`src/rtl/multicycle_control.sv`:
```
// Main control FSM for a multicycle MIPS-style datapath.
// Moore outputs decode the state; only the fetch and decode handshakes look at inputs.
module multicycle_control (
    input  logic       clk,
    input  logic       rst,
    input  logic [5:0] opcode,
    input  logic       zero,
    input  logic       mem_ready,
    output logic       pc_write,
    output logic       branch,
    output logic       pc_en,
    output logic       ir_write,
    output logic       mem_read,
    output logic       mem_write,
    output logic       reg_write,
    output logic       illegal_op,
    output logic       i_or_d,
    output logic       reg_dst,
    output logic       mem_to_reg,
    output logic       alu_src_a,
    output logic [1:0] alu_src_b,
    output logic [1:0] alu_op,
    output logic [1:0] pc_src,
    output logic [3:0] state
);

    typedef enum logic [3:0] {
        FETCH  = 4'd0,
        DECODE = 4'd1,
        MEMADR = 4'd2,
        MEMRD  = 4'd3,
        MEMWB  = 4'd4,
        MEMWR  = 4'd5,
        EXEC   = 4'd6,
        ALUWB  = 4'd7,
        BRANCH = 4'd8,
        ADDIEX = 4'd9,
        ADDIWB = 4'd10,
        JUMP   = 4'd11
    } state_e;

    localparam logic [5:0] OP_LW   = 6'b100011;
    localparam logic [5:0] OP_SW   = 6'b101011;
    localparam logic [5:0] OP_RTYP = 6'b000000;
    localparam logic [5:0] OP_BEQ  = 6'b000100;
    localparam logic [5:0] OP_ADDI = 6'b001000;
    localparam logic [5:0] OP_J    = 6'b000010;

    state_e state_q, state_d;

    // NOTE: sequential state uses non-blocking assignments so every flop samples pre-edge values.
    always_ff @(posedge clk) begin
        if (rst) state_q <= FETCH;
        else     state_q <= state_d;
    end

    always_comb begin
        // NOTE: every output gets a default first, so no path through the case can infer a latch.
        state_d    = state_q;
        pc_write   = 1'b0;
        branch     = 1'b0;
        ir_write   = 1'b0;
        mem_read   = 1'b0;
        mem_write  = 1'b0;
        reg_write  = 1'b0;
        illegal_op = 1'b0;
        i_or_d     = 1'b0;
        reg_dst    = 1'b0;
        mem_to_reg = 1'b0;
        alu_src_a  = 1'b0;
        alu_src_b  = 2'b00;
        alu_op     = 2'b00;
        pc_src     = 2'b00;

        case (state_q)
            FETCH: begin
                mem_read  = 1'b1;
                alu_src_b = 2'b01;
                ir_write  = mem_ready;
                pc_write  = mem_ready;
                if (mem_ready) state_d = DECODE;
            end
            DECODE: begin
                alu_src_b = 2'b11;
                case (opcode)
                    OP_LW, OP_SW: state_d = MEMADR;
                    OP_RTYP:      state_d = EXEC;
                    OP_BEQ:       state_d = BRANCH;
                    OP_ADDI:      state_d = ADDIEX;
                    OP_J:         state_d = JUMP;
                    default: begin
                        state_d    = FETCH;
                        illegal_op = 1'b1;
                    end
                endcase
            end
            MEMADR: begin
                alu_src_a = 1'b1;
                alu_src_b = 2'b10;
                state_d   = (opcode == OP_SW) ? MEMWR : MEMRD;
            end
            MEMRD: begin
                mem_read = 1'b1;
                i_or_d   = 1'b1;
                if (mem_ready) state_d = MEMWB;
            end
            MEMWB: begin
                reg_write  = 1'b1;
                mem_to_reg = 1'b1;
                state_d    = FETCH;
            end
            MEMWR: begin
                mem_write = 1'b1;
                i_or_d    = 1'b1;
                if (mem_ready) state_d = FETCH;
            end
            EXEC: begin
                alu_src_a = 1'b1;
                alu_op    = 2'b10;
                state_d   = ALUWB;
            end
            ALUWB: begin
                reg_write = 1'b1;
                reg_dst   = 1'b1;
                state_d   = FETCH;
            end
            BRANCH: begin
                alu_src_a = 1'b1;
                alu_op    = 2'b01;
                branch    = 1'b1;
                pc_src    = 2'b01;
                state_d   = FETCH;
            end
            ADDIEX: begin
                alu_src_a = 1'b1;
                alu_src_b = 2'b10;
                state_d   = ADDIWB;
            end
            ADDIWB: begin
                reg_write = 1'b1;
                state_d   = FETCH;
            end
            JUMP: begin
                pc_src   = 2'b10;
                pc_write = 1'b1;
                state_d  = FETCH;
            end
            default: state_d = FETCH;
        endcase

        pc_en = pc_write | (branch & zero);

        // Reset kills every write enable immediately, so an abandoned instruction commits nothing.
        if (rst) begin
            pc_write   = 1'b0;
            branch     = 1'b0;
            pc_en      = 1'b0;
            ir_write   = 1'b0;
            mem_read   = 1'b0;
            mem_write  = 1'b0;
            reg_write  = 1'b0;
            illegal_op = 1'b0;
        end
    end

    assign state = state_q;

endmodule

```
`config.mk`:
```
export PLATFORM = ihp-sg13g2
export DESIGN_NAME = multicycle_control
export DESIGN_NICKNAME = d
export VERILOG_FILES = /design/src/rtl/multicycle_control.sv
export SDC_FILE = /design/constraint.sdc
export NUM_CORES = 1
export LEC_CHECK = 0
export BUFFER_PORTS_ARGS = -buffer_cell sg13g2_buf_2
export CAP_MARGIN = 10
export CORE_AREA = 18 18 81 84
export CTS_BUF_LIST = sg13g2_buf_4
export DETAILED_ROUTE_END_ITERATION = 8
export DIE_AREA = 0 0 99 102
export PLACE_DENSITY_LB_ADDON = 0.08
export SYNTH_ARGS = -nofsm -noshare
export SYNTH_HDL_FRONTEND = slang
export SYNTH_SLANG_ARGS = --single-unit
export TNS_END_PERCENT = 100
```
`constraint.sdc`:
```
create_clock -name clk -period 0.9 [get_ports clk]
set_input_delay 0.18 -clock clk [delete_from_list [all_inputs] [get_ports clk]]
set_output_delay 0.18 -clock clk [all_outputs]
set_load 0.02 [all_outputs]
```
After elaboration in Yosys (flattened, before gate mapping)

Cells that the tools add are included.

Register bits after elaboration: 4
Output and inout port bits: 22
Logic and storage cells: 61
Input port bits: 10

Bitwise logic cells: 2
Equality and inequality tests: 19
Muxes and demuxes: 29
Reductions and logical operators: 10

Operator list:

| cell                                                             | count |
|---|---|
| 4-bit one-hot mux with 7 select lines                            | 1 |
| 4-bit one-hot mux with 5 select lines                            | 1 |
| 1-bit two-way mux                                                | 19 |
| 4-bit by 3-bit == test with 1-bit output (second input constant) | 4 |
| 4-bit == test (second input constant)                            | 4 |
| 6-bit == test (second input constant)                            | 2 |
| 4-bit two-way mux                                                | 3 |
| 4-bit by 2-bit == test with 1-bit output (second input constant) | 2 |
| 2-bit one-hot mux with 2 select lines                            | 2 |
| 2-bit OR reduction                                               | 4 |
| 6-bit by 2-bit == test with 1-bit output (second input constant) | 1 |
| 6-bit by 3-bit == test with 1-bit output (second input constant) | 1 |
| 6-bit by 4-bit == test with 1-bit output (second input constant) | 1 |
| 6-bit logical NOT                                                | 1 |
| 2-bit inequality test (second input constant)                    | 3 |
| 2-bit one-hot mux with 3 select lines                            | 1 |
| 6-bit OR reduction                                               | 1 |
| 4-bit by 1-bit == test with 1-bit output (second input constant) | 1 |
| 4-bit logical NOT                                                | 1 |
| 4-bit OR reduction                                               | 1 |
| 3-bit two-way mux                                                | 1 |
| 3-bit AND reduction                                              | 1 |
| 3-bit OR reduction                                               | 1 |
| 1-bit one-hot mux with 2 select lines                            | 1 |
| other kinds (2)                                                  | 2 |

Logic depth before layout (Yosys ltp)

Gate-level depths: netlist of the first run.

Depth in word-level cells: 5
Gate-level depth with buffers: 5
Gate-level depth less buffers: 4

Worst setup path after synthesis of the first run

No wires, ideal clock.

Path type: reg-to-output
From: reg state_q[0] (netlist: state[0])
To: out pc_en
Stages on the path, launching flop included: 5
Data required time: 0.720 ns
Data arrival time: 1.042 ns
Slack: -0.322 ns
Path buffers: 1
Cell sequence: dfrbpq_1 buf_4 nor3_1 and2_1 a21o_1

Cells in the longest elaborated chain, start to end: 5

RTL lines:

| item                   | line | RTL |
|---|---|---|
| from (decl)            | 49   | `state_e state_q, state_d;` |
| from (signal assigned) | 54   | `else state_q <= state_d;` |
| 4-bit == test          | 75   | `case (state_q)` |
| 1-bit two-way mux      | 75   |  |
| 1-bit bitwise AND      | 151  | `pc_en = pc_write \| (branch & zero);` |
| 1-bit OR (*)           | 151  |  |
| 1-bit two-way mux (*)  | 154  | `if (rst) begin` |
| to (decl)              | 11   | `output logic pc_en,` |

Every way passes the cells marked *; elsewhere a longest branch is shown, timed or not.

Worst setup path after layout of the first run

From: reg state_q[1] (netlist: state[1])
To: out alu_src_a

Cells in the longest elaborated chain, start to end: 3

RTL lines:

| item                                        | line | RTL |
|---|---|---|
| 4-bit == test, or another cell as far along | 75   |  |
| 4-bit OR reduction (no line) (*)            | n/a  |  |
| 1-bit two-way mux (*)                       | 75   |  |
| to (decl)                                   | 20   | `output logic alu_src_a,` |

Marks and branches as above.

==> results of run 1 <==
metrics by stage:
step	setup WS (ps)	setup TNS, ps
5_1_grt	-263	-4330
4_1_cts	-184	-2130
6_report	-215	-3090
3_3_place_gp	-119	-608
2_1_floorplan	-141	-178
3_5_place_dp	-136	-655
synth_stat cells (all sizes together), types with 4 or more instances:
cell type  count  area share
a21oi          6       0.053
dfrbpq         4        0.19
nand2b         5       0.044
nor4           5       0.053
o21ai          7       0.062
buf            5       0.076
nor3           6       0.060
nor2           9       0.067
inv            5       0.028
final timing paths:
| path | startpoint | endpoint | slack [ps] | cells after the start |
|---|---|---|---|---|
| max | state[1] | alu_src_a | -210 | 6 |
| min | rst | state[1] | 220 | 2 |
| max reg2reg | state[1] | state[1] | -110 | 8 |
| min reg2reg | state[0] | state[0] | 510 | 4 |
worst reg2reg max path: stages, from the launching register on:
cell and delay [ps]:
dfrbpq_2 210, buf_1 100, buf_8 80, nor2b_2 110, buf_1 80, buf_1 60
and2_1 110, a21oi_2 70, a21oi_2 70
per-layer routing:
metal | share of wire | wire, um | up-vias
Metal5 | 0 | 0 | -
Metal4 | 0.017 | 64 | 0
Metal3 | 0.40 | 1460 | 14
Metal2 | 0.58 | 2140 | 397
Metal1 | - | - | 500
area by class of cell:
class,count,area (um2)
inverter,5,47.2
clock buffer,3,43.5
multi-input combinational,70,849
sequential,4,203
fill,248,1810
timing repair buffer,95,1030
tie,4,29.0
what timing repair did:
| action | 4_1_cts | 5_1_grt |
|---|---|---|
| endpoints found under the hold margin | 0 | 0 |
| resized for setup | 35 | 12 |
| cloned | 0 | 0 |
| endpoints found under the setup margin | 22 | 22 |
| setup buffers | 14 | 10 |
| pin swaps | 9 | 11 |
where the power goes:
group	internal (mW)	switching, mW
registers	0.253	0.00658
clock network	0.121	0.0406
logic	0.178	0.154
logic make-up (layout without fill, tap and decap cells):
logic type                Yosys count  count (layout)  share of synthesized area
DFF                                 4               4                      0.190
and+or+nand+nor                    46              46                      0.443
xor gates and xnor gates            4               4                     0.0562
buffers and inverters              10             103                      0.104
AOI/OAI and AO/OA                  20              20                      0.200
other                               1               4                    0.00703
==> impl_metrics.json, run 1 <==
{
  "status": "complete, but fails checks",
  "violations": "negative setup slack",
  "cts_tree": "done",
  "fp.dieH_um": 102,
  "totalWireLength_mm": 3.67,
  "fin_ws_ps": -215,
  "startpoint_type": "flip-flop",
  "slowest_delay_ps": 210,
  "placed_cell_area_mm2": 0.00168,
  "finalMaxSlewViolations": 0,
  "die-area_mm2": 0.0101,
  "worst-setup-path-type": "flip-flop to primary output",
  "routedWlPerCell_um": 20.3,
  "post-route-min-period_ps": 1110,
  "final_common_cell": "buf_1",
  "ys.flop_type": "dfrbpq_1",
  "n_tap_cell": 0,
  "vias_per_cell": 5.03,
  "n_antenna_cell": 0,
  "largest_reg_flops": 4,
  "path_cells": "buf_1 > buf_8 > nor2b_2 > nand2_2 > o21ai_1 > buf_2",
  "nNetsFinal": 193,
  "critical_path_buf_inv_count": 3,
  "dp.cells": 159,
  "maxCapViolations": 0,
  "dr.pass1.iters": 4,
  "hold_viol_final": 0,
  "start_util": 0.257,
  "postSynthCellCount": 85,
  "p_total_mw": 0.753,
  "cp_slowest_cell": "dfrbpq_2",
  "insertion_delay_ps": 150,
  "finClkSkew_ps": 0.186,
  "final_cells": 181,
  "drc": 0,
  "critPathTopFamily": "buffers and inverters",
  "power_density_mw_per_mm2": 342,
  "synth_area_mm2": 0.00103,
  "ant_nets": 0,
  "yosysUniqueCellTypes": 32,
  "cts_inserted_buffers": 3,
  "cts_root_buf": "buf_4",
  "antenna_found_initial": 0,
  "grt_util_metal4": 0,
  "row_count": 17,
  "grt_max_degree": 9,
  "min_period_over_period": 1.24,
  "grtUsagemetal2": 0.127,
  "yosys_warnings": 1,
  "grt_util_metal3": 0.0747,
  "critPathArrivalTime_ps": 930,
  "required_ps": 720,
  "layout_common_cells": "buf_1 (47), buf_2 (30), buf_8 (17)",
  "die_w_um": 99,
  "grt_use_total": 0.0492,
  "finalSetupViolCount": 22,
  "io_pins": 32,
  "vias": 911,
  "cp-end-kind": "primary output",
  "ir_drop_mv": 6.80,
  "ys_seq_elements": 4,
  "final_area_mm2": 0.00220,
  "cts.clk_slew.worst_paths_ps": 30,
  "htree_levels": 1,
  "avgSynthCellArea_um2": 12.1,
  "rsz0062_at_grt": "true",
  "cts_hold_buf": 0,
  "port_buffers": 31,
  "max_freq_ghz": 0.897,
  "hold_ws_ps": 218,
  "top_usage_layer": "Metal2",
  "relSlewSlack": 0.903,
  "drv_fanout": 0,
  "fin_util": 0.549,
  "grt_pass1_wl_mm": 5.75,
  "area_delta_synth_final_pct": 113,
  "hpwl_mm": 2.82,
  "globalplace.congestion": 0.501,
  "globalRouteOverflowTotal": 0,
  "min_path_type": "input port to flip-flop",
  "ys_seq_area_frac": 0.190,
  "coreArea_mm2": 0.00401,
  "path_max_fanout": 5,
  "tightest_slew_ps": 242,
  "first_iter_violations": 59,
  "leakage_nw": 131,
  "drive_above_1_share": 0.464,
  "clock_sinks": 4,
  "cts_buffer_depth": 2,
  "grt_pass1_vias": 942
}
Note: power is estimated with default switching activity, not from simulation.
==> run 2, diff against run 1 <==
--- a/config.mk
+++ b/config.mk
@@ -11,7 +11,6 @@
 export CTS_BUF_LIST = sg13g2_buf_4
 export DETAILED_ROUTE_END_ITERATION = 8
 export DIE_AREA = 0 0 99 102
-export PLACE_DENSITY_LB_ADDON = 0.08
 export SYNTH_ARGS = -nofsm -noshare
 export SYNTH_HDL_FRONTEND = slang
 export SYNTH_SLANG_ARGS = --single-unit
==> impl_metrics.json, run 2 (synthesis results as in run 1) <==
{
  "drive_above_1_share": 0.433,
  "grt_use_total": 0.0477,
  "power_frac_comb": 0.404,
  "pwr-share-clk": 0.231,
  "metal4WireLength_um": 95,
  "min_path_type": "input port to flip-flop",
  "cts_inserted_buffers": 3,
  "finalSetupViolCount": 20,
  "cts.clk_slew.worst_paths_ps": 30,
  "fillers": 259,
  "antenna_found_initial": 0,
  "p_int_mw": 0.529,
  "critPathArrivalTime_ps": 930,
  "ant_nets": 0,
  "coreArea_mm2": 0.00401,
  "area_delta_synth_final_pct": 87.3,
  "path_max_fanout": 7,
  "vias_per_cell": 5.26,
  "htree_levels": 1,
  "rrSetupSlack_ps": -60,
  "relSlewSlack": 0.918,
  "fp.dieH_um": 102,
  "worst-setup-path-type": "flip-flop to primary output",
  "cts_tree": "done",
  "status": "complete, but fails checks",
  "rsz0062_at_grt": "true",
  "crit_end": "illegal_op",
  "r2r-end": "state[0]",
  "hpwl_mm": 2.74,
  "leakage_nw": 142,
  "cts_root_buf": "buf_4",
  "final_common_cell": "buf_1",
  "r2r_cells": 6,
  "largest_reg_flops": 4,
  "min_period_over_period": 1.23,
  "cp-startpoint": "state[1]",
  "swShare": 0.270,
  "startpoint_type": "flip-flop",
  "n_tap_cell": 0,
  "wl_metal2_mm": 1.96,
  "drc": 0,
  "p_total_mw": 0.725,
  "nNetsFinal": 176,
  "die_w_um": 99,
  "cts_buffer_depth": 2,
  "clock_sinks": 4,
  "io_pins": 32,
  "metal3WireLength_mm": 1.37,
  "insertion_delay_ps": 150,
  "globalRouteOverflowTotal": 0,
  "die-area_mm2": 0.0101,
  "layout_common_cells": "buf_1 (37), buf_2 (29), buf_8 (10)",
  "grt_pass1_wl_mm": 5.48,
  "finClkSkew_ps": 1.95,
  "first_iter_violations": 82,
  "maxCapViolations": 0,
  "row_count": 17,
  "dr.pass1.iters": 4,
  "post-route-min-period_ps": 1110,
  "max_freq_ghz": 0.901,
  "violations": "negative setup slack",
  "port_buffers": 31,
  "finalMaxSlewViolations": 0,
  "fin_util": 0.482,
  "hold_viol_final": 0,
  "r2r_start": "state[1]",
  "seq_power_share": 0.366,
  "power_density_mw_per_mm2": 375,
  "p_sw_mw": 0.195,
  "required_ps": 720,
  "routedWlPerCell_um": 20.9,
  "n_antenna_cell": 0,
  "drv_fanout": 0,
  "fin_ws_ps": -210,
  "ir_drop_mv": 4.47,
  "totalWireLength_mm": 3.43,
  "tightest_slew_ps": 207,
  "start_util": 0.257,
  "grt_pass1_vias": 882,
  "grt_max_degree": 9,
  "globalplace.congestion": 0.514,
  "cp-end-kind": "primary output",
  "vias": 862
}
==> run 2: changes by cell type in the layout (fill, tap and decap cells not counted), moves of 3 or more <==
cell / before / now
buf_1: 47 / 37
buf_8: 17 / 10
nor2_2: 6 / 3
nor2_1: 3 / 6
==> run 2: critical path, stage by stage (launching register included) <==
cell and delay (ps):
dfrbpq_2 200, buf_8 90, buf_1 70, nor3_2 120
and4_2 210, buf_8 80
==> run 2: area by class of cell <==
class / instances / area, um2 / area share
inverters: 5 / 30.8 / 0.0159
multi-input cells: 70 / 831 / 0.430
flip-flops and latches: 4 / 203 / 0.105
repair buffers: 78 / 797 / 0.412
tie cells: 4 / 29.0 / 0.0150
clock buffers: 3 / 43.5 / 0.0225
==> run 2: power groups by stage <==
| stage | registers, mW | logic, mW | clock network [mW] |
|---|---|---|---|
| 2_1_floorplan | 0.264 | 0.129 | 0 |
| 6_report | 0.265 | 0.293 | 0.167 |
| 5_1_grt | 0.266 | 0.320 | 0.178 |
| 3_3_place_gp | 0.262 | 0.225 | 0 |
| 3_5_place_dp | 0.262 | 0.230 | 0 |
| 4_1_cts | 0.262 | 0.258 | 0.168 |
==> run 2: routing by layer <==
layer,share of wire,global-route usage
Metal3,0.40,0.0687
Metal2,0.57,0.128
Metal4,0.028,0
Metal5,0,0
==> run 2: metrics by stage <==
step	TNS (ps)	setup WS, ps	cells	hold slack [ps]	instance area, um2
final	-2710	-210	164	315	1930
after global routing	-3890	-261	164	338	1930
after CTS	-2330	-186	160	297	1820
after detailed placement	-462	-139	151	456	1610
after global placement	-278	-84.3	151	452	1610
after floorplan	-178	-141	88	233	1130
==> run 2: how the worst min path moves through the flow <==
stage | end | start | slack, ps | cells after the start
finish | state[1] | rst | 320 | 3
CTS | state[0] | rst | 300 | 3
detailed placement | state[0] | rst | 460 | 3
global placement | state[1] | rst | 450 | 3
global route | state[1] | rst | 340 | 3
floorplan | state[1] | rst | 230 | 1
==> run 2: what timing repair did <==
| action | in CTS | in global routing |
|---|---|---|
| hold buffers | 0 | 0 |
| resized for setup | 15 | 14 |
| hold endpoints to repair | 0 | 0 |
| setup endpoints to repair | 21 | 21 |
| setup buffers | 8 | 6 |
| pin swaps | 7 | 14 |
